### src/rtl/bcd_pkg.sv
// Shared defaults and FSM state type for the binary-to-BCD converter.
package bcd_pkg;

  localparam int unsigned BinWDefault      = 32;
  localparam int unsigned NumDigitsDefault = 10;

  typedef enum logic [1:0] {
    StIdle,
    StConv,
    StDone
  } bcd_state_e;

endpackage

### src/rtl/bcd_digit_adj.sv
// Double-dabble digit correction: a digit of 5 or more gets +3 before the shift.
module bcd_digit_adj (
  input  logic [3:0] digit_i,
  output logic [3:0] digit_o
);

  always_comb begin
    digit_o = digit_i;
    if (digit_i >= 4'd5) begin
      digit_o = digit_i + 4'd3;
    end
  end

endmodule

### src/rtl/bin_to_bcd.sv
// Sequential double-dabble binary-to-BCD converter, one bit per clock,
// with registered result and leading-zero blanking mask.
module bin_to_bcd
  import bcd_pkg::*;
#(
  parameter int unsigned BIN_W      = BinWDefault,
  parameter int unsigned NUM_DIGITS = NumDigitsDefault
) (
  input  logic                    clk,
  input  logic                    rst_n,
  input  logic                    start,
  input  logic [BIN_W-1:0]        bin_in,
  output logic                    busy,
  output logic                    done,
  output logic [4*NUM_DIGITS-1:0] bcd_out,
  output logic [NUM_DIGITS-1:0]   blank
);

  localparam int unsigned CntW    = $clog2(BIN_W + 1);
  localparam logic [CntW-1:0] LastCnt = CntW'(BIN_W - 1);
  localparam logic [NUM_DIGITS-1:0] BlankRst = {{(NUM_DIGITS - 1){1'b1}}, 1'b0};

  bcd_state_e                state_q, state_d;
  logic [BIN_W-1:0]          shift_q, shift_d;
  logic [4*NUM_DIGITS-1:0]   acc_q, acc_d, acc_adj;
  logic [CntW-1:0]           cnt_q, cnt_d;
  logic [4*NUM_DIGITS-1:0]   bcd_q, bcd_d;
  logic [NUM_DIGITS-1:0]     blank_q, blank_d;
  logic                      zero_run;

  for (genvar g = 0; g < NUM_DIGITS; g++) begin : gen_adj
    bcd_digit_adj u_adj (
      .digit_i (acc_q[4*g +: 4]),
      .digit_o (acc_adj[4*g +: 4])
    );
  end

  always_comb begin
    state_d  = state_q;
    shift_d  = shift_q;
    acc_d    = acc_q;
    cnt_d    = cnt_q;
    bcd_d    = bcd_q;
    blank_d  = blank_q;
    zero_run = 1'b1;
    unique case (state_q)
      StIdle, StDone: begin
        if (start) begin
          state_d = StConv;
          shift_d = bin_in;
          acc_d   = '0;
          cnt_d   = '0;
        end else if (state_q == StDone) begin
          state_d = StIdle;
        end
      end
      StConv: begin
        acc_d   = {acc_adj[4*NUM_DIGITS-2:0], shift_q[BIN_W-1]};
        shift_d = {shift_q[BIN_W-2:0], 1'b0};
        cnt_d   = cnt_q + CntW'(1);
        if (cnt_q == LastCnt) begin
          state_d = StDone;
          bcd_d   = acc_d;
          // Scan from the top digit down; a digit is blank while all above it are zero.
          for (int k = NUM_DIGITS - 1; k >= 1; k--) begin
            zero_run   = zero_run & (acc_d[4*k +: 4] == 4'd0);
            blank_d[k] = zero_run;
          end
          blank_d[0] = 1'b0;
        end
      end
      default: state_d = StIdle;
    endcase
  end

  always_ff @(posedge clk or negedge rst_n) begin
    if (!rst_n) begin
      state_q <= StIdle;
      shift_q <= '0;
      acc_q   <= '0;
      cnt_q   <= '0;
      bcd_q   <= '0;
      blank_q <= BlankRst;
    end else begin
      state_q <= state_d;
      shift_q <= shift_d;
      acc_q   <= acc_d;
      cnt_q   <= cnt_d;
      bcd_q   <= bcd_d;
      blank_q <= blank_d;
    end
  end

  assign busy    = (state_q == StConv);
  assign done    = (state_q == StDone);
  assign bcd_out = bcd_q;
  assign blank   = blank_q;

endmodule

### config.mk
export PLATFORM = asap7
export DESIGN_NAME = bin_to_bcd
export DESIGN_NICKNAME = d
export VERILOG_FILES = /design/src/rtl/bcd_pkg.sv /design/src/rtl/bcd_digit_adj.sv /design/src/rtl/bin_to_bcd.sv
export SDC_FILE = /design/constraint.sdc
export NUM_CORES = 1
export LEC_CHECK = 0
export BUFFER_PORTS_ARGS = -buffer_cell BUFx2_ASAP7_75t_R
export CORE_AREA = 2 2 15.3 15.5
export CORNER = BC
export CTS_BUF_LIST = BUFx4_ASAP7_75t_R BUFx8_ASAP7_75t_R
export DETAILED_ROUTE_END_ITERATION = 10
export DIE_AREA = 0 0 17.3 17.5
export GPL_TIMING_DRIVEN = 0
export PLACE_DENSITY = 0.81
export SYNTH_ARGS = -nofsm -noshare
export SYNTH_HDL_FRONTEND = slang
export SYNTH_SLANG_ARGS = --single-unit
### constraint.sdc
# times in ps, capacitances in fF
create_clock -name clk -period 272 [get_ports clk]
set_input_delay 13.6 -clock clk [delete_from_list [all_inputs] [get_ports clk]]
set_output_delay 13.6 -clock clk [all_outputs]
set_load 0.5 [all_outputs]
==> results of run 1 <==
[worst min-delay path, delay by kind of cell]
family | cells | cell delay, ps
buffers and inverters | 3 | 35
AOI/OAI and AO/OA | 2 | 25
[state kept, by name (all words and copies together), names as in the netlist]
register	cells
acc_q	40
bcd_out	40
blank	9
cnt_q	6
shift_q	32
state_q	2
[worst paths after layout]
| check | endpoint | cells past startpoint | slack, ps | startpoint |
|---|---|---|---|---|
| setup / recovery | busy | 5 | 26 | state_q[0]$_DFFE_PN0P_ |
| hold / removal | shift_q[30]$_DFFE_PN0P_ | 5 | 1 | bin_in[30] |
| setup reg to reg | blank[5]$_DFFE_PN1P_ | 6 | 40 | acc_q[33]$_DFFE_PN0P_ |
| hold reg to reg | blank[1]$_DFFE_PN1P_ | 1 | 41 | blank[1]$_DFFE_PN1P_ |
| max in group asynchronous | blank[7]$_DFFE_PN1P_ | 6 | 188 | rst_n |
| min in group asynchronous | bcd_out[14]$_DFFE_PN0P_ | 6 | 10 | rst_n |
[area by class of cell]
class	instances	area [um2]
clock buffer	21	3.528
multi-input combinational	370	38.45
fill	882	52.47
buffer	65	5.103
tap	98	2.858
tie	130	5.686
clock inverter	11	0.7436
sequential	129	48.90
inverter	110	4.826
timing repair buffer	164	12.47
[what timing repair did]
item / 4_1_cts / 5_1_grt
hold buffers: 72 / 5
hold endpoints to repair: 64 / 5
gates resized for setup: 0 / 0
[cells in the mapped netlist, types with 12 or more instances]
library cell	n
AND3x1	14
AO21x1	83
AO32x1	33
BUFx2	54
DFFASRHQNx1	129
INVx1	109
NAND2x1	56
NOR2x1	17
OA21x2	60
OAI22x1	38
OR2x2	12
[kinds of logic after synthesis]
logic type | share of synthesized area [%]
AOI/OAI and AO/OA | 26.15
xor gates and xnor gates | 1.497
buffers and inverters | 10.20
DFF | 50.22
other | 0.08985
and+or+nand+nor | 11.84
[cells in the final DEF (no fill, tap or decap), types with 6 or more instances in the layout]
cell and n:
TIEHIx1 129, OA211x2 8, BUFx2 215, OAI22x1 38, XNOR2x2 8, OAI21x1 8
INVx2 7, INVx1 109, OA21x2 60, BUFx3 9, AO21x1 83, NAND2x1 56
AO32x1 33, NOR2x1 17, AND2x2 6, BUFx8 19, AND3x1 14, OR2x2 12
OR3x1 6, DFFASRHQNx1 129
[layer usage]
metal	routed length (um)	vias to the layer above	track usage (%)	share of wire [%]
M1	-	2751	-	-
M2	727	3997	18.91	36
M3	1009	521	16.55	50
M4	233	60	3.112	12
M5	39	0	1.459	1.9
M6	0	0	0	0
M7	0	-	0	0
[stage by stage]
| step | setup WS (ps) | cell area (um2) | utilization (%) | instances |
|---|---|---|---|---|
| after floorplan | 57.47 | 103.0 | - | 804 |
| after global placement | 27.03 | 112.0 | 64.00 | 987 |
| after detailed placement | 46.27 | 112.7 | 64.37 | 989 |
| after CTS | 28.92 | 122.2 | 69.81 | 1093 |
| after global routing | 14.88 | 122.6 | 70.02 | 1098 |
| final | 26.16 | 122.6 | 70.02 | 1098 |
[power by group through the flow]
stage / sequential, W / combinational [W] / clock (W)
after floorplan: 0.00115 / 0.00166 / 0
after global placement: 0.00116 / 0.00191 / 0
after detailed placement: 0.00117 / 0.00193 / 0
after CTS: 0.00115 / 0.00196 / 0.000632
after global routing: 0.00116 / 0.00206 / 0.000656
final: 0.00115 / 0.00198 / 0.000631
==> metrics.cfg, run 1 <==
[clock_network]
cts_tree=done
max-clock-path-buffers=2
postCtsSetupBuffers=0
clk_pin_slew_ps=14
cts_sinks=129
worstSkewPairLatency_ps=60
cts_buffers=17
htreeDepth=4
root_buffer=BUFx4

[synth]
synthArstFlopShare_pct=100.0
synth_area_leaders=DFFASRHQNx1, AO21x1, OA21x2, OAI22x1, NAND2x1
yosysSeqAreaShare_pct=50.22
ys_ff_latch=129
syn_avg_cell_area_um2=0.1440
yosys.area.top_type=DFFASRHQNx1
ys.flop_type=DFFASRHQNx1
synthCells=676
ys_warn_count=1
synth_area_um2=97.37
yosysUniqueCellTypes=34
synth_top_area_share_pct=50.22

[timing]
finalSetupViolCount=0
max_freq_ghz=4.068
finalCritPeriodShare_pct=90.38
hold_viol=0
fin_crit_ps=245.8
tightest_slew_ps=103.4
fin_worst_skew_ps=6.079
hold_ws_ps=1.442
slew_viol_final=0
slew_headroom_pct=67.68
setup_tns_ps=0
grt_setup_unrepaired=no

[place]
gp_congestion=0.5652
place.detailed.hpwl_um=1370
port_buffers=85

[route]
viasPerCell=6.675
dr.pass1.iters=4
wl_per_cell_um=1.831
drcViolationCount=0
ant_nets=0
wl_um=2010
drt_iter0_markers=325
num_vias=7329

[die]
die_w_um=17.30
initial_core_util_pct=55.63
coreArea_um2=175.0
rows=49
die-area_um2=302.8
ios=87
die_y_um=17.50

[power]
switching_share_pct=38.24
total_power_w=0.003759
p_seq_share_pct=30.6
ir_drop_uv=7536
combPwrFrac_pct=52.6
p_leak_nw=58.45
p_switching_w=0.001438
intPower_w=0.002322
cellPowerDensity_mw_per_mm2=30670
p_clk_share_pct=16.8

[status]
status=finished, final reports clean

[grt]
grt_overflow_total=0
grt_pass1_vias=6599
grt_pass1_wl_um=3307
track_usage_pct=8.212
grt_max_degree=60

[cells_and_area]
nets=1022
layout-drive-gt1-share_pct=36.00
diodes=0
synthToLayoutAreaGrowth_pct=25.88

[worst_setup_path]
crit_path_top_delay_cell=DFFASRHQNx1
crit_fanout=10
cp_top_family=buffers and inverters
max_stage_delay_ps=46
crit_path_end_kind=primary output
path_buf_inv=4
path_cells=INVx1, NAND2x1, INVx1, BUFx2, BUFx2
arrival_ps=232
cp-start-kind=flip-flop
required_ps=258
path_class=flip-flop to primary output

[job]
maxCapViolCount=0

[worst_hold_path]
hp-class=primary input to flip-flop

No activity file was read; power rests on OpenSTA's default activity.
==> run 2, diff against run 1 <==
Settings changed: HOLD_SLACK_MARGIN from default to 6.0, PLACE_DENSITY 0.81 to 0.82.
==> metrics.cfg, run 2 (synthesis results as in run 1) <==
[clock_network]
cts_tree=done
clk_pin_slew_ps=14
post_cts_resize_count=0
htreeDepth=4
worstSkewPairLatency_ps=59
postCtsSetupBuffers=0
max-clock-path-buffers=2
cts_buffers=17
cts_sinks=129
root_buffer=BUFx4

[grt]
grt_overflow_total=0
grt_pass1_wl_um=3412
grt_pass1_vias=6755
grt_max_degree=51
track_usage_pct=8.618

[power]
p_seq_share_pct=29.8
p_switching_w=0.001510
ir_drop_uv=7931
combPwrFrac_pct=54.0
p_leak_nw=59.73
intPower_w=0.002361
p_clk_share_pct=16.2
switching_share_pct=39.01
cellPowerDensity_mw_per_mm2=30970

[route]
drcViolationCount=0
wl_per_cell_um=1.894
drt_iter0_markers=220
viasPerCell=6.720
dr.pass1.iters=4
wl_um=2133
ant_nets=0
num_vias=7567

[cells_and_area]
mostFrequentLayoutCells=BUFx2, DFFASRHQNx1, TIEHIx1
layout-drive-gt1-share_pct=37.74
synthToLayoutAreaGrowth_pct=28.35
nets=1050
fill_cells=839
diodes=0
final_common_cell=BUFx2

[worst_setup_path]
arrival_ps=233
cp-start-kind=flip-flop
crit_path_top_delay_cell=DFFASRHQNx1
path_cells=INVx1, NAND2x1, INVx1, BUFx2, BUFx2
max_stage_delay_ps=46
cp_top_family=buffers and inverters
crit_path_end_kind=primary output
path_buf_inv=4
required_ps=258
path_class=flip-flop to primary output
crit_fanout=10

[place]
port_buffers=85
gp_congestion=0.5604
place.detailed.hpwl_um=1373

[timing]
hold_viol=0
finalSetupViolCount=0
max_freq_ghz=4.061
hold_ws_ps=13.34
setup_tns_ps=0
slew_headroom_pct=60.43
finalCritPeriodShare_pct=90.54
fin_crit_ps=246.3
tightest_slew_ps=126.6
grt_setup_unrepaired=no
fin_worst_skew_ps=4.137
slew_viol_final=0

[die]
die_w_um=17.30
die_y_um=17.50
initial_core_util_pct=55.63
coreArea_um2=175.0
rows=49
die-area_um2=302.8
ios=87

[status]
status=finished, final reports clean

[worst_hold_path]
hp-class=primary input to asynchronous set/reset pin

[job]
maxCapViolCount=0

run 2: path summary, 6_finish.rpt:
kind | from | end | slack (ps) | depth (start not counted)
setup / recovery | state_q[0]$_DFFE_PN0P_ | busy | 26 | 5
max in group asynchronous | rst_n | blank[3]$_DFFE_PN1P_ | 206 | 5
hold / removal | rst_n | bcd_out[7]$_DFFE_PN0P_ | 13 | 5
min in group clk | bin_in[3] | shift_q[3]$_DFFE_PN0P_ | 14 | 6
setup reg to reg | acc_q[33]$_DFFE_PN0P_ | blank[5]$_DFFE_PN1P_ | 40 | 6
hold reg to reg | blank[2]$_DFFE_PN1P_ | blank[2]$_DFFE_PN1P_ | 39 | 1
run 2: what timing repair did:
item,CTS,global route
endpoints found under the setup margin,0,0
hold buffers,105,0
hold endpoints to repair,70,0
run 2: worst register-to-register path, delay by kind of cell (launching register included):
| family | cells | stage delay [ps] |
|---|---|---|
| XOR/XNOR | 1 | 21 |
| AND/OR/NAND/NOR | 3 | 103 |
| AO/OA/AOI/OAI | 2 | 38 |
| flip-flops | 1 | 57 |
run 2: stage by stage:
| step | total power (W) | setup slack (ps) | utilization (%) | instance area (um2) | cells |
|---|---|---|---|---|---|
| after floorplan | 0.002813 | 57.47 | - | 103.0 | 804 |
| after global placement | 0.003069 | 23.74 | 64.00 | 112.0 | 987 |
| after detailed placement | 0.003094 | 43.69 | 64.37 | 112.7 | 989 |
| after CTS | 0.003846 | 27.51 | 71.40 | 125.0 | 1126 |
| after global routing | 0.003997 | 14.33 | 71.40 | 125.0 | 1126 |
| final | 0.003870 | 25.74 | 71.40 | 125.0 | 1126 |
run 2: area by class of cell:
type / instances / area (um2) / area share (%)
Clock inverter: 15 / 1.735 / 1.388
Clock buffer: 17 / 2.901 / 2.322
Tie cell: 130 / 5.686 / 4.550
Sequential cell: 129 / 48.90 / 39.13
Timing Repair Buffer: 192 / 14.51 / 11.61
Tap cell: 98 / 2.858 / 2.287
Inverter: 110 / 4.826 / 3.862
Buffer: 65 / 5.103 / 4.084
Multi-Input combinational cell: 370 / 38.45 / 30.77
run 2: layer usage:
metal	part of all wire (%)	routed length (um)	vias up	GRT usage (%)
M6	0	0	0	0
M3	51	1096	598	17.98
M1	-	-	2806	-
M5	3.8	81	0	2.771
M7	0	0	-	0
M2	32	690	4076	18.62
M4	12	265	87	2.638
run 2: power groups by stage:
stage / sequential [W] / combinational (W) / clock, W
6_report: 0.00115 / 0.00209 / 0.000628
5_1_grt: 0.00116 / 0.00218 / 0.000651
4_1_cts: 0.00115 / 0.00207 / 0.000628
3_5_place_dp: 0.00116 / 0.00193 / 0
3_3_place_gp: 0.00116 / 0.00191 / 0
2_1_floorplan: 0.00115 / 0.00166 / 0
==> run 3, diff against run 2 <==
Settings changed: CORE_AREA 2 2 15.3 15.5 to 1 1 14.3 14.5, DIE_AREA 0 0 17.3 17.5 to 0 0 15.3 15.5.
==> metrics.cfg, run 3 (synthesis results as in run 1) <==
[status]
status=finished, final reports clean

[clock_network]
root_buffer=BUFx4
postCtsSetupBuffers=0
cts_buffers=17
cts_sinks=129
post_cts_resize_count=0
worstSkewPairLatency_ps=57
cts_tree=done
clk_pin_slew_ps=12
cts_hold_buf=103
htreeDepth=4
max-clock-path-buffers=2

[place]
gp_congestion=0.5539
place.detailed.hpwl_um=1297
place_inst=989
port_buffers=85

[grt]
grt_pass1_vias=6940
track_usage_pct=10.44
grt_overflow_total=0
grt_pass1_wl_um=3222
grt_max_degree=55

[timing]
slew_headroom_pct=66.13
fin_crit_ps=245.9
hold_viol=0
slew_viol_final=0
finalSetupViolCount=0
tightest_slew_ps=108.4
max_freq_ghz=4.067
grt_setup_unrepaired=no
setup_tns_ps=0
finalCritPeriodShare_pct=90.40
fin_worst_skew_ps=3.397

[worst_setup_path]
required_ps=258
crit_fanout=10
path_class=flip-flop to primary output
arrival_ps=232
rr_startpoint=acc_q[33]$_DFFE_PN0P_
cp-start-kind=flip-flop
crit_path_start=state_q[0]$_DFFE_PN0P_
crit_path_end_kind=primary output

[route]
drcViolationCount=0
wl_m3_um=1019
num_vias=7431
dr.pass1.iters=4
wl_um=1983
viasPerCell=6.617
route.m4.wl_um=234
ant_nets=0
m2_length_um=659
routed.top_layer=M5
drt_iter0_markers=237
wl_per_cell_um=1.766

[die]
initial_core_util_pct=55.63
die-area_um2=237.2
ios=87
coreArea_um2=175.0
die_w_um=15.30
rows=49
die_y_um=15.50

[worst_hold_path]
min-delay-start=bin_in[0]
hp-class=primary input to flip-flop

[power]
ir_drop_uv=8341
p_leak_nw=60.09
cellPowerDensity_mw_per_mm2=31350

[cells_and_area]
nets=1048
diodes=0
final_common_cell=BUFx2
synthToLayoutAreaGrowth_pct=28.26
fill_cells=847
seqCellArea_um2=48.90
layoutNonFillerInstCount=1123
multi_input_area_um2=38.45
layout-drive-gt1-share_pct=37.56
mostFrequentLayoutCells=BUFx2, DFFASRHQNx1, TIEHIx1

[job]
maxCapViolCount=0

==> run 3: cell types whose count changed in the layout (fill, tap and decap cells not counted) <==
cell / delta
CKINVDCx5p33: -2
BUFx4: +3
BUFx8: +7
INVx4: -6
BUFx2: -2
INVx5: -3
==> run 3: stage by stage <==
step,area (um2),util (%),setup slack [ps],hold WS (ps),power (W)
after floorplan,103.0,-,57.47,-12.19,0.002813
after global placement,112.0,64.00,24.29,30.50,0.003062
after detailed placement,112.7,64.37,43.64,25.41,0.003086
after CTS,124.9,71.35,28.73,6.376,0.003898
after global routing,124.9,71.35,14.29,6.109,0.004044
final,124.9,71.35,26.12,8.237,0.003915
==> run 3: worst paths after layout <==
path | cells after the start | slack (ps) | to
hold / removal | 5 | 8 | shift_q[0]$_DFFE_PN0P_
hold reg to reg | 1 | 39 | blank[2]$_DFFE_PN1P_
min in group asynchronous | 5 | 14 | bcd_out[9]$_DFFE_PN0P_
max in group asynchronous | 6 | 196 | blank[7]$_DFFE_PN1P_
setup / recovery | 5 | 26 | busy
setup reg to reg | 6 | 41 | blank[5]$_DFFE_PN1P_
==> run 3: metal layers <==
layer  global-route usage [%]  vias to the layer above
M4                      3.768                       80
M2                      23.23                     4023
M5                      3.145                        0
M6                          0                        0
M7                          0                        -
M3                      21.22                      526
M1                          -                     2802
==> run 3: report_power, final <==
group / total (W) / switching [W] / internal, W
sequential: 0.00115 / 0.000132 / 0.00102
combinational: 0.00208 / 0.00105 / 0.00103
clock: 0.000684 / 0.000263 / 0.000421
total: 0.00391 / 0.00144 / 0.00247
==> run 3: worst max-delay path, stage by stage (launching register included) <==
cell         delay [ps]
DFFASRHQNx1          48
INVx1                23
NAND2x1              28
INVx1                26
BUFx2                29
BUFx2                18
==> run 3: cell type report <==
cell class / count / share of cell area, %
tie cells: 130 / 4.553
well taps: 98 / 2.288
flip-flops and latches: 129 / 39.16
plain buffers: 65 / 4.086
clock buffers: 27 / 3.549
multi-input cells: 370 / 30.79
repair buffers: 190 / 11.50
clock inverters: 4 / 0.2102
inverters: 110 / 3.865
